[config.mk]
export PLATFORM = ihp-sg13g2
export DESIGN_NAME = rgb_pwm_engine
export DESIGN_NICKNAME = d
export VERILOG_FILES = /design/src/rtl/rgb_pwm_engine.sv
export SDC_FILE = /design/constraint.sdc
export NUM_CORES = 1
export LEC_CHECK = 0
export ABC_CLOCK_PERIOD_IN_PS = 3900
export BUFFER_PORTS_ARGS = -buffer_cell sg13g2_buf_4
export CAP_MARGIN = 20
export CORE_ASPECT_RATIO = 0.75
export CORE_MARGIN = 17
export CORE_UTILIZATION = 65
export DETAILED_ROUTE_END_ITERATION = 8
export MAX_ROUTING_LAYER = Metal4
export PLACE_DENSITY = 0.87
export SLEW_MARGIN = 10
export SYNTH_ARGS = -nofsm -noshare
export SYNTH_HDL_FRONTEND = slang
export SYNTH_SLANG_ARGS = --single-unit
[constraint.sdc]
create_clock -name clk -period 3.9 [get_ports clk]
set_input_delay 0.78 -clock clk [delete_from_list [all_inputs] [get_ports clk]]
set_output_delay 0.78 -clock clk [all_outputs]
set_load 0.02 [all_outputs]
[src/rtl/rgb_pwm_engine.sv]
// rgb_pwm_engine: multi-channel PWM generator with run-time duty writes
// and an optional per-channel linear fade toward a target duty.
module rgb_pwm_engine #(
   parameter int CHANNELS     = 3,
   parameter int WIDTH        = 8,
   parameter int PRESCALE     = 1024,
   parameter int FADE_PERIODS = 4
) (
   input  logic                clk,
   input  logic                rst_n,
   input  logic                wr_valid,
   output logic                wr_ready,
   input  logic [2:0]          wr_ch,
   input  logic [WIDTH-1:0]    wr_duty,
   input  logic                wr_fade,
   output logic [CHANNELS-1:0] pwm,
   output logic                period_start,
   output logic                busy
);

   localparam int PW = (PRESCALE > 1) ? $clog2(PRESCALE) : 1;
   localparam int FW = (FADE_PERIODS > 1) ? $clog2(FADE_PERIODS) : 1;
   localparam logic [PW-1:0] PRE_MAX  = PW'(PRESCALE - 1);
   localparam logic [FW-1:0] FADE_MAX = FW'(FADE_PERIODS - 1);

   logic [PW-1:0]       pre;
   logic [WIDTH-1:0]    cnt;
   logic [FW-1:0]       fcnt;
   logic                tick;
   logic                wrap;
   logic                step;
   logic                hs;
   logic                apply;

   logic                pend_v;
   logic [2:0]          pend_ch;
   logic [WIDTH-1:0]    pend_duty;
   logic                pend_fade;

   logic [WIDTH-1:0]    cur   [CHANNELS];
   logic [WIDTH-1:0]    tgt   [CHANNELS];
   logic [CHANNELS-1:0] fade;
   logic [WIDTH-1:0]    cur_n [CHANNELS];
   logic [WIDTH-1:0]    tgt_n [CHANNELS];
   logic [CHANNELS-1:0] fade_n;
   logic [CHANNELS-1:0] pwm_n;
   logic                busy_n;

   assign tick     = (pre == PRE_MAX);
   assign wrap     = tick && (cnt == '1);
   assign step     = wrap && (fcnt == FADE_MAX);
   assign wr_ready = !pend_v;
   assign hs       = wr_valid && wr_ready;
   assign apply    = wrap && pend_v;

   // A channel being written on this wrap takes the new values and skips its step.
   always_comb begin
      busy_n = 1'b0;
      fade_n = fade;
      pwm_n  = '0;
      for (int i = 0; i < CHANNELS; i++) begin
         logic hit;
         logic mv;
         cur_n[i] = cur[i];
         tgt_n[i] = tgt[i];
         hit      = apply && (pend_ch == 3'(i));
         mv       = !hit && step && fade[i] && (cur[i] != tgt[i]);
         unique case (1'b1)
            hit: begin
               tgt_n[i]  = pend_duty;
               fade_n[i] = pend_fade;
               if (!pend_fade)
                  cur_n[i] = pend_duty;
            end
            mv: begin
               if (cur[i] < tgt[i])
                  cur_n[i] = cur[i] + 1'b1;
               else
                  cur_n[i] = cur[i] - 1'b1;
            end
            default: ;
         endcase
         busy_n   = busy_n | (cur_n[i] != tgt_n[i]);
         pwm_n[i] = (cnt < cur[i]);
      end
   end

   always_ff @(posedge clk or negedge rst_n) begin
      if (!rst_n) begin
         pre          <= '0;
         cnt          <= '0;
         fcnt         <= '0;
         pend_v       <= 1'b0;
         pend_ch      <= '0;
         pend_duty    <= '0;
         pend_fade    <= 1'b0;
         fade         <= '0;
         pwm          <= '0;
         period_start <= 1'b0;
         busy         <= 1'b0;
         for (int i = 0; i < CHANNELS; i++) begin
            cur[i] <= '0;
            tgt[i] <= '0;
         end
      end else begin
         pre <= tick ? '0 : pre + 1'b1;
         if (tick)
            cnt <= cnt + 1'b1;
         if (wrap) begin
            fcnt   <= step ? '0 : fcnt + 1'b1;
            pend_v <= 1'b0;
         end
         // A write taken on the wrap clock itself waits for the next wrap.
         if (hs) begin
            pend_v    <= 1'b1;
            pend_ch   <= wr_ch;
            pend_duty <= wr_duty;
            pend_fade <= wr_fade;
         end
         fade         <= fade_n;
         pwm          <= pwm_n;
         period_start <= wrap;
         busy         <= busy_n;
         for (int i = 0; i < CHANNELS; i++) begin
            cur[i] <= cur_n[i];
            tgt[i] <= tgt_n[i];
         end
      end
   end

endmodule
[ihp-sg13g2_excerpts/config.mk]
# From ihp-sg13g2/config.mk (excerpt)
# A value set with ?= is a default, which the design's own settings replace.
export DONT_USE_CELLS += \
sg13g2_lgcp_1 \
sg13g2_sighold \
sg13g2_slgcp_1 \
sg13g2_dfrbp_2
export CORE_MARGIN ?= 17.5
export PLACE_DENSITY ?= 0.65
export MIN_ROUTING_LAYER    ?= Metal2
export MAX_ROUTING_LAYER    ?= Metal5
[ihp-sg13g2_excerpts/tech.lef]
# From ihp-sg13g2/lef/sg13g2_tech.lef (excerpt)
LAYER Metal1
  TYPE ROUTING ;
  DIRECTION HORIZONTAL ;
  PITCH 0.42 ;
  WIDTH 0.16 ;
END Metal1
LAYER Metal2
  TYPE ROUTING ;
  DIRECTION VERTICAL ;
  PITCH 0.48 ;
  WIDTH 0.20 ;
END Metal2
LAYER Metal3
  TYPE ROUTING ;
  DIRECTION HORIZONTAL ;
  PITCH 0.42 ;
  WIDTH 0.20 ;
END Metal3
LAYER Metal4
  TYPE ROUTING ;
  DIRECTION VERTICAL ;
  PITCH 0.48 ;
  WIDTH 0.20 ;
END Metal4
LAYER Metal5
  TYPE ROUTING ;
  DIRECTION HORIZONTAL ;
  PITCH 0.42 ;
  WIDTH 0.20 ;
END Metal5
# From ihp-sg13g2/lef/sg13g2_stdcell.lef (excerpt)
SITE CoreSite
  CLASS CORE ;
  SIZE 0.48 BY 3.78 ;
END CoreSite
[ihp-sg13g2_excerpts/setRC.tcl]
# From ihp-sg13g2/setRC.tcl (excerpt)
# kohm/um and pF/um, for estimates until the routed wires are extracted.
set_layer_rc -layer Metal2 -resistance 2.53519E-03 -capacitance 1.69121E-04
set_layer_rc -layer Metal3 -resistance 1.54329E-03 -capacitance 1.82832E-04
set_layer_rc -layer Metal4 -resistance 6.31424E-04 -capacitance 1.66454E-04
set_layer_rc -layer Metal5 -resistance 6.84051E-04 -capacitance 8.57431E-05
set_wire_rc -signal -resistance 2.07259E-03 -capacitance 1.73072E-04
set_wire_rc -clock -resistance 2.48603E-03 -capacitance 1.44812E-04
[ihp-sg13g2_excerpts/cells.lib]
/* Excerpt of the cell library that the flow read, with its values unchanged. It holds, for a
   selection of cell families, the type with the most total area after synthesis. Some cells of the
   worst setup path after layout are included. Delay tables are given for some arcs of that path,
   cut to the rows and columns near its slews and loads. The other tables are samples, cut to their
   first index points. Other cells, attributes and tables are omitted. */
/* ihp-sg13g2/lib/sg13g2_stdcell_typ_1p20V_25C.lib */
library (sg13g2_stdcell_typ_1p20V_25C) {
  delay_model : table_lookup;
  capacitive_load_unit (1,pf);
  leakage_power_unit : "1pW";
  time_unit : "1ns";
  voltage_unit : "1V";
  nom_temperature : 25;
  nom_voltage : 1.2;
  operating_conditions (sg13g2_stdcell_typ_1p20V_25C) {
    process : 1;
    temperature : 25;
    voltage : 1.2;
  }
  power_lut_template (POWER_7x7ds1) {
    variable_1 : input_transition_time;
    variable_2 : total_output_net_capacitance;
  }
  lu_table_template (TIMING_DELAY_7x7ds1) {
    variable_1 : input_net_transition;
    variable_2 : total_output_net_capacitance;
  }
  power_lut_template (passive_POWER_7x1ds1) {
    variable_1 : input_transition_time;
  }
  cell (sg13g2_a221oi_1) {
    area : 14.5152;
    cell_leakage_power : 157.856;
    pin (Y) {
      direction : "output";
      function : "!((A1*A2)+(B1*B2)+C1)";
      max_capacitance : 0.3;
    }
    pin (A1) {
      direction : "input";
      capacitance : 0.00296655;
    }
    pin (A2) {
      direction : "input";
      capacitance : 0.00300247;
    }
    pin (B1) {
      direction : "input";
      capacitance : 0.00292453;
    }
    pin (B2) {
      direction : "input";
      capacitance : 0.00302059;
    }
    pin (C1) {
      direction : "input";
      capacitance : 0.0028559;
    }
  }
  cell (sg13g2_and4_1) {
    area : 14.5152;
    pin (X) {
      direction : "output";
      function : "(A*B*C*D)";
      max_capacitance : 0.3;
      timing () {
        related_pin : "C";
        timing_sense : positive_unate;
        timing_type : combinational;
        cell_rise (TIMING_DELAY_7x7ds1) {
          index_1 ("0.0186, 0.0966, 0.174, 0.3294");
          index_2 ("0.001, 0.0234");
          values ( \
            "0.135677, 0.218892", \
            "0.163985, 0.247489", \
            "0.185561, 0.270213", \
            "0.219531, 0.307341" \
          );
        }
      }
    }
    pin (A) {
      direction : "input";
      capacitance : 0.00236977;
    }
    pin (B) {
      direction : "input";
      capacitance : 0.00249579;
    }
    pin (C) {
      direction : "input";
      capacitance : 0.00249119;
    }
    pin (D) {
      direction : "input";
      capacitance : 0.00249915;
    }
  }
  cell (sg13g2_buf_1) {
    area : 7.2576;
    pin (X) {
      direction : "output";
      function : "A";
      max_capacitance : 0.3;
      timing () {
        related_pin : "A";
        timing_sense : positive_unate;
        timing_type : combinational;
        cell_fall (TIMING_DELAY_7x7ds1) {
          index_1 ("0.0966, 0.174");
          index_2 ("0.0234, 0.039, 0.0648");
          values ( \
            "0.142136, 0.177085, 0.234525", \
            "0.163464, 0.198522, 0.256115" \
          );
        }
      }
    }
    pin (A) {
      direction : "input";
      capacitance : 0.00226339;
    }
  }
  cell (sg13g2_dfrbpq_1) {
    area : 48.9888;
    cell_leakage_power : 510.516;
    pin (Q) {
      direction : "output";
      function : "IQ";
      max_capacitance : 0.3;
      timing () {
        related_pin : "CLK";
        timing_sense : non_unate;
        timing_type : rising_edge;
        cell_rise (TIMING_DELAY_7x7ds1) {
          index_1 ("0.0186, 0.0966");
          index_2 ("0.039, 0.0648");
          values ( \
            "0.264872, 0.336742", \
            "0.303134, 0.374646" \
          );
        }
      }
    }
    pin (CLK) {
      direction : "input";
      capacitance : 0.00276968;
      internal_power () {
        rise_power (passive_POWER_7x1ds1) {
          index_1 ("0.0186, 0.0966");
          values ( \
            "0.0110468, 0.0106605" \
          );
        }
      }
    }
    pin (D) {
      direction : "input";
      capacitance : 0.00141962;
    }
    pin (RESET_B) {
      direction : "input";
      capacitance : 0.00508666;
    }
    ff (IQ,IQN) {
      clear : "RESET_B'";
      clocked_on : "CLK";
      next_state : "D";
    }
  }
  cell (sg13g2_mux2_1) {
    area : 18.144;
    cell_leakage_power : 246.339;
    pin (X) {
      direction : "output";
      function : "(!S*A0)+(S*A1)";
      max_capacitance : 0.3;
      internal_power () {
        related_pin : "S";
        rise_power (POWER_7x7ds1) {
          index_1 ("0.0186, 0.0966, 0.174");
          index_2 ("0.001, 0.0234, 0.039");
          values ( \
            "0.00907677, 0.00945737, 0.00948487", \
            "0.00898543, 0.00934673, 0.00940513", \
            "0.00895423, 0.00924473, 0.00930633" \
          );
        }
      }
    }
    pin (A0) {
      direction : "input";
      capacitance : 0.00278055;
    }
    pin (A1) {
      direction : "input";
      capacitance : 0.00288461;
    }
    pin (S) {
      direction : "input";
      capacitance : 0.00505031;
    }
  }
  cell (sg13g2_nand4_1) {
    area : 10.8864;
    pin (Y) {
      direction : "output";
      function : "!(A*B*C*D)";
      max_capacitance : 0.3;
      timing () {
        related_pin : "D";
        timing_sense : negative_unate;
        timing_type : combinational;
        cell_fall (TIMING_DELAY_7x7ds1) {
          index_1 ("0.0186, 0.0966");
          index_2 ("0.001, 0.0234, 0.039, 0.0648");
          values ( \
            "0.0829563, 0.26089, 0.383439, 0.585524", \
            "0.108794, 0.289985, 0.412895, 0.615797" \
          );
        }
      }
    }
    pin (A) {
      direction : "input";
      capacitance : 0.00287103;
    }
    pin (B) {
      direction : "input";
      capacitance : 0.00301034;
    }
    pin (C) {
      direction : "input";
      capacitance : 0.00302907;
    }
    pin (D) {
      direction : "input";
      capacitance : 0.00299934;
    }
  }
  cell (sg13g2_nor3_1) {
    area : 9.072;
    pin (Y) {
      direction : "output";
      function : "!(A+B+C)";
      max_capacitance : 0.3;
      timing () {
        related_pin : "B";
        timing_sense : negative_unate;
        timing_type : combinational;
        cell_fall (TIMING_DELAY_7x7ds1) {
          index_1 ("0.0186, 0.0966");
          index_2 ("0.001, 0.0234");
          values ( \
            "0.0273602, 0.0768107", \
            "0.0555303, 0.123415" \
          );
        }
      }
    }
    pin (A) {
      direction : "input";
      capacitance : 0.00301098;
    }
    pin (B) {
      direction : "input";
      capacitance : 0.00302226;
    }
    pin (C) {
      direction : "input";
      capacitance : 0.00289876;
    }
  }
  cell (sg13g2_o21ai_1) {
    area : 9.072;
    cell_leakage_power : 126.64;
    pin (Y) {
      direction : "output";
      function : "!((A1+A2)*B1)";
      max_capacitance : 0.3;
    }
    pin (A1) {
      direction : "input";
      capacitance : 0.00337155;
    }
    pin (A2) {
      direction : "input";
      capacitance : 0.0033406;
    }
    pin (B1) {
      direction : "input";
      capacitance : 0.00320963;
    }
  }
}
# Cells and area after synthesis, for the excerpt's cell types
[synth_cells_by_type]
columns = ["cell", "n", "area_um2"]
rows = [
  ["dfrbpq_1", 89, 4360.0],
  ["mux2_1", 32, 580.6],
  ["o21ai_1", 60, 544.3],
  ["a221oi_1", 33, 479.0],
  ["nor3_1", 38, 344.7],
  ["and4_1", 18, 261.3],
  ["nand4_1", 22, 239.5],
  ["buf_1", 29, 210.5],
  ["types not in the excerpt (30)", 570, 5723.5],
  ["all cells", 891, 12743.4],
]

# Slew, load and delay along the final worst setup path
# With extracted wires. A load is pins plus wire; the timer also models wire resistance, so a delay can differ from the table's value at that load.
[layout_launch]
path_type = "reg2reg"
launch_clk_at_ns = 0.3033
[layout_path_arcs]
columns = ["cell", "pins", "edge_in_out", "wire_delay_in_ns", "input_transition_ns", "fanout", "load_cap_pF", "arc_delay_ns"]
rows = [
  ["dfrbpq_1", "CLK -> Q", "rise -> rise", 0.0000, 0.0316, 7, 0.0405, 0.2749],
  ["and4_1", "C -> X", "rise -> rise", 0.0006, 0.1690, 3, 0.0142, 0.2340],
  ["nand4_1", "D -> Y", "rise -> fall", 0.0002, 0.0815, 7, 0.0446, 0.4501],
  ["nor3_2", "B -> Y", "fall -> rise", 0.0012, 0.5056, 2, 0.0063, 0.1679],
  ["buf_1", "A -> X", "rise -> rise", 0.0000, 0.1328, 8, 0.0422, 0.2116],
  ["nand3_1", "B -> Y", "rise -> fall", 0.0006, 0.1773, 4, 0.0148, 0.1943],
  ["buf_1", "A -> X", "fall -> fall", 0.0001, 0.1614, 8, 0.0354, 0.1865],
  ["nor3_1", "C -> Y", "fall -> rise", 0.0007, 0.1159, 1, 0.0062, 0.1324],
  ["mux2_1", "A0 -> X", "rise -> rise", 0.0000, 0.1244, 1, 0.0065, 0.1385],
  ["nor3_1", "B -> Y", "rise -> fall", 0.0001, 0.0468, 1, 0.0086, 0.0565],
  ["a221oi_1", "A1 -> Y", "fall -> rise", 0.0001, 0.0556, 1, 0.0095, 0.1963],
  ["and4_1", "D -> X", "rise -> rise", 0.0002, 0.1827, 1, 0.0071, 0.2130],
  ["nand4_1", "D -> Y", "rise -> fall", 0.0001, 0.0540, 1, 0.0042, 0.1202],
]
[layout_capture]
arrival_time_ns = 2.8839
required_time_ns = 4.0508
path_slack_ns = 1.1669

==> metrics.md <==
| Metric | Value |
|---|---|
| Worst EP required | 4.05 ns |
| Setup tns final | 0 ns |
| Yosys top cell by area | dfrbpq_1 |
| Post-synth top area share | 34.2% |
| Core box area | 18900 um^2 |
| Leakage power | 427 nW |
| Run status | finished, violations left |
| Max-fanout violation count | 1 |
| Worst setup SP type | flip-flop |
| Root buffer cell | buf_8 |
| Post-CTS Setup Bufs | 0 |
| Routed len/inst | 32.5 um |
| Reg2reg end | busy |
| Max Freq | 366 MHz |
| CTS Buf Count | 17 |
| Die X | 196 um |
| Mapped Area | 12700 um^2 |
| Clock Latency Late Sink | 0.30 ns |
| Antenna-violating nets left | 0 |
| Top cells by area, synth | dfrbpq_1 34%, mux2_1 4.6%, o21ai_1 4.3% |
| Initial antenna violation count | 0 |
| Clk buf depth | 2 |
| Finished Layout Cells | 903 |
| Fillers | 893 |
| Post-Synthesis Cells | 891 |
| # rows | 31 |
| Die area | 30400 um^2 |
| Clock-pin slew on the worst setup and hold paths | 0.03 ns |
| Detailed Route WL | 29.3 mm |
| CP Class | flip-flop to flip-flop |
| RR Startpoint | cnt[5] |
| Synthesized Nets | 906 |
| Ys Warns | 1 |
| Top cells by instance count after synthesis | 89 x dfrbpq_1, 64 x nand2_1, 60 x nor2_1, 60 x o21ai_1, 54 x inv_1 |
| Htree depth | 4 |
| Grt ovf | 0 |
| WL Metal2 | 12.5 mm |
| Vias in the first global route | 6758 |
| Hold-fix buffers, CTS | 0 |
| Synth Area per Inst | 14.3 um^2 |
| DR iter-0 viols | 806 |
| Top Ports | 21 |
| HP Class | flip-flop to flip-flop |
| Worst relative slew slack | 79.8% |
| Initial core utilization | 67.4% |
| Crit path launch | cnt[5] |
| Worst-Margin Slew | 0.506 ns |
| Post_cts resized | 0 |
| Period utilisation layout | 70.1% |
| Tap cell count | 0 |
| Reg2reg path depth | 12 |
| Critical Path AT | 2.88 ns |
| Post-synthesis sequential area ratio | 34.2% |
| Remaining DRCs | 0 |
| Maximum VDD drop | 9.11 mV |
| TritonCTS clock tree | done |
| Die Ht | 155 um |
| DR vias | 7098 |
| Worst-path fanout max | 8 |
| Tot Pwr | 2.37 mW |
| Drt first pass iters | 5 |
| Final Wtd Congestion | 0.733 |
| Placed cells | 879 |
| Fin nets | 913 |
| Routed wl Metal3 | 13.9 mm |
| Metal4 WL post-DR | 2.92 mm |
| Crit path time final | 2.73 ns |
| Largest net degree at the start of global routing | 17 |
| Clock sinks | 89 |
| Pwr per Cell Area | 178 nW/um^2 |
| Seq cells post-synth | 89 |
| Global-route wire length before repair | 45.7 mm |
| Count leader, synth | dfrbpq_1 |
| RSZ-0062 raised after global routing | false |
| GRT Total Usage | 18.1% |
| Dominant synthesized flop cell | dfrbpq_1 |
| Clk_skew | 0.00946 ns |
| Final Util | 70.2% |
| Final antenna diode count | 0 |
| Setup violators final | 0 |
| Number of port buffers | 20 |
| Vias per cell | 7.86 |
| DP Wirelength | 22.7 mm |
| Slew Limit Fails | 0 |
| Internal reg-to-reg setup slack | 1.17 ns |
| Failing checks | max-fanout violations |
| Count of cell types in the netlist | 38 |
| Area Overhead vs Synth | 4.17% |
| Share of cells above drive strength 1 | 6.76% |
| Worst Setup EP | busy |
| Crit end category | flip-flop |
| Final hold vios | 0 |
| Max Cap Violations | 0 |
==> power by group <==
part,switching (mW),internal [mW],total [mW]
Clock,0.297,0.619,0.916
Sequential,0.0530,1.29,1.34
Combinational,0.0761,0.0318,0.108
Total,0.426,1.94,2.37
==> metrics by stage <==
stage | hold WS [ns] | setup slack (ns) | cell area [um^2]
4_1_cts | 0.299 | 1.23 | 13300
5_1_grt | 0.324 | 1.02 | 13300
6_report | 0.304 | 1.17 | 13300
3_5_place_dp | 0.289 | 1.27 | 12500
3_3_place_gp | 0.273 | 1.38 | 12500
2_1_floorplan | 0.263 | 2.03 | 12700
==> cell type report <==
cell class              instances  area [um^2]  share of cell area (%)
flip-flops and latches         89         4360                    32.8
multi-input cells             664         7170                    54.0
clock buffers                  17          749                    5.64
repair buffers                 70          653                    4.92
inverters                      56          308                    2.32
clock inverters                 7         38.1                   0.287
==> layer usage <==
metal   track usage, %  vias to the layer above  part of all wire (%)
Metal4            1.02                        0                   9.9
Metal3            21.4                      501                    47
Metal1               -                     3246                     -
Metal5               -                        -                     0
Metal2            30.7                     3351                    43
==> state kept, by name, summed over array words and instances (netlist names) <==
name / flops
fade: 3
busy: 1
period_start: 1
tgt: 24
pend_fade: 1
pend_v: 1
cur: 24
pend_duty: 8
pwm: 3
fcnt: 2
pend_ch: 3
pre: 10
cnt: 8
==> critical path, cell delays in order (launching register included) <==
cell	delay, ns
dfrbpq_1	0.27
and4_1	0.23
nand4_1	0.45
nor3_2	0.17
buf_1	0.21
nand3_1	0.19
buf_1	0.19
nor3_1	0.13
mux2_1	0.14
nor3_1	0.06
a221oi_1	0.20
and4_1	0.21
nand4_1	0.12
==> cell families after synthesis <==
logic type | after synthesis | synth area share [%]
multiplexers | 33 | 4.71
AO/OA/AOI/OAI | 178 | 15.0
buffers and inverters | 138 | 9.55
XOR/XNOR | 58 | 6.61
flip-flops | 89 | 34.2
AND/OR/NAND/NOR | 395 | 29.9
==> worst min-delay path by stage <==
| stage | cells past startpoint | slack [ns] | startpoint | to |
|---|---|---|---|---|
| CTS | 2 | 0.30 | fade[2] | fade[2] |
| floorplan | 2 | 0.26 | fade[1] | fade[1] |
| finish | 2 | 0.30 | fade[1] | fade[1] |
| global route | 2 | 0.32 | fade[1] | fade[1] |
| detailed placement | 2 | 0.29 | fade[1] | fade[1] |
| global placement | 2 | 0.27 | fade[1] | fade[1] |
==> layout by cell type (no fill, tap or decap), drive strengths merged <==
cell type,synthesis,layout
a21o,15,15
a21oi,45,45
a221oi,33,33
a22oi,25,25
and2,24,24
and3,7,7
and4,18,18
buf,82,87
dfrbpq,89,89
inv,56,63
mux2,33,33
nand2,65,65
nand2b,24,24
nand3,47,47
nand3b,8,8
nand4,22,22
nor2,63,63
nor2b,15,15
nor3,43,43
nor4,31,31
o21ai,60,60
or2,9,9
or3,11,11
or4,8,8
xnor2,32,32
xor2,26,26
Note: power is estimated with default switching activity, not from simulation.
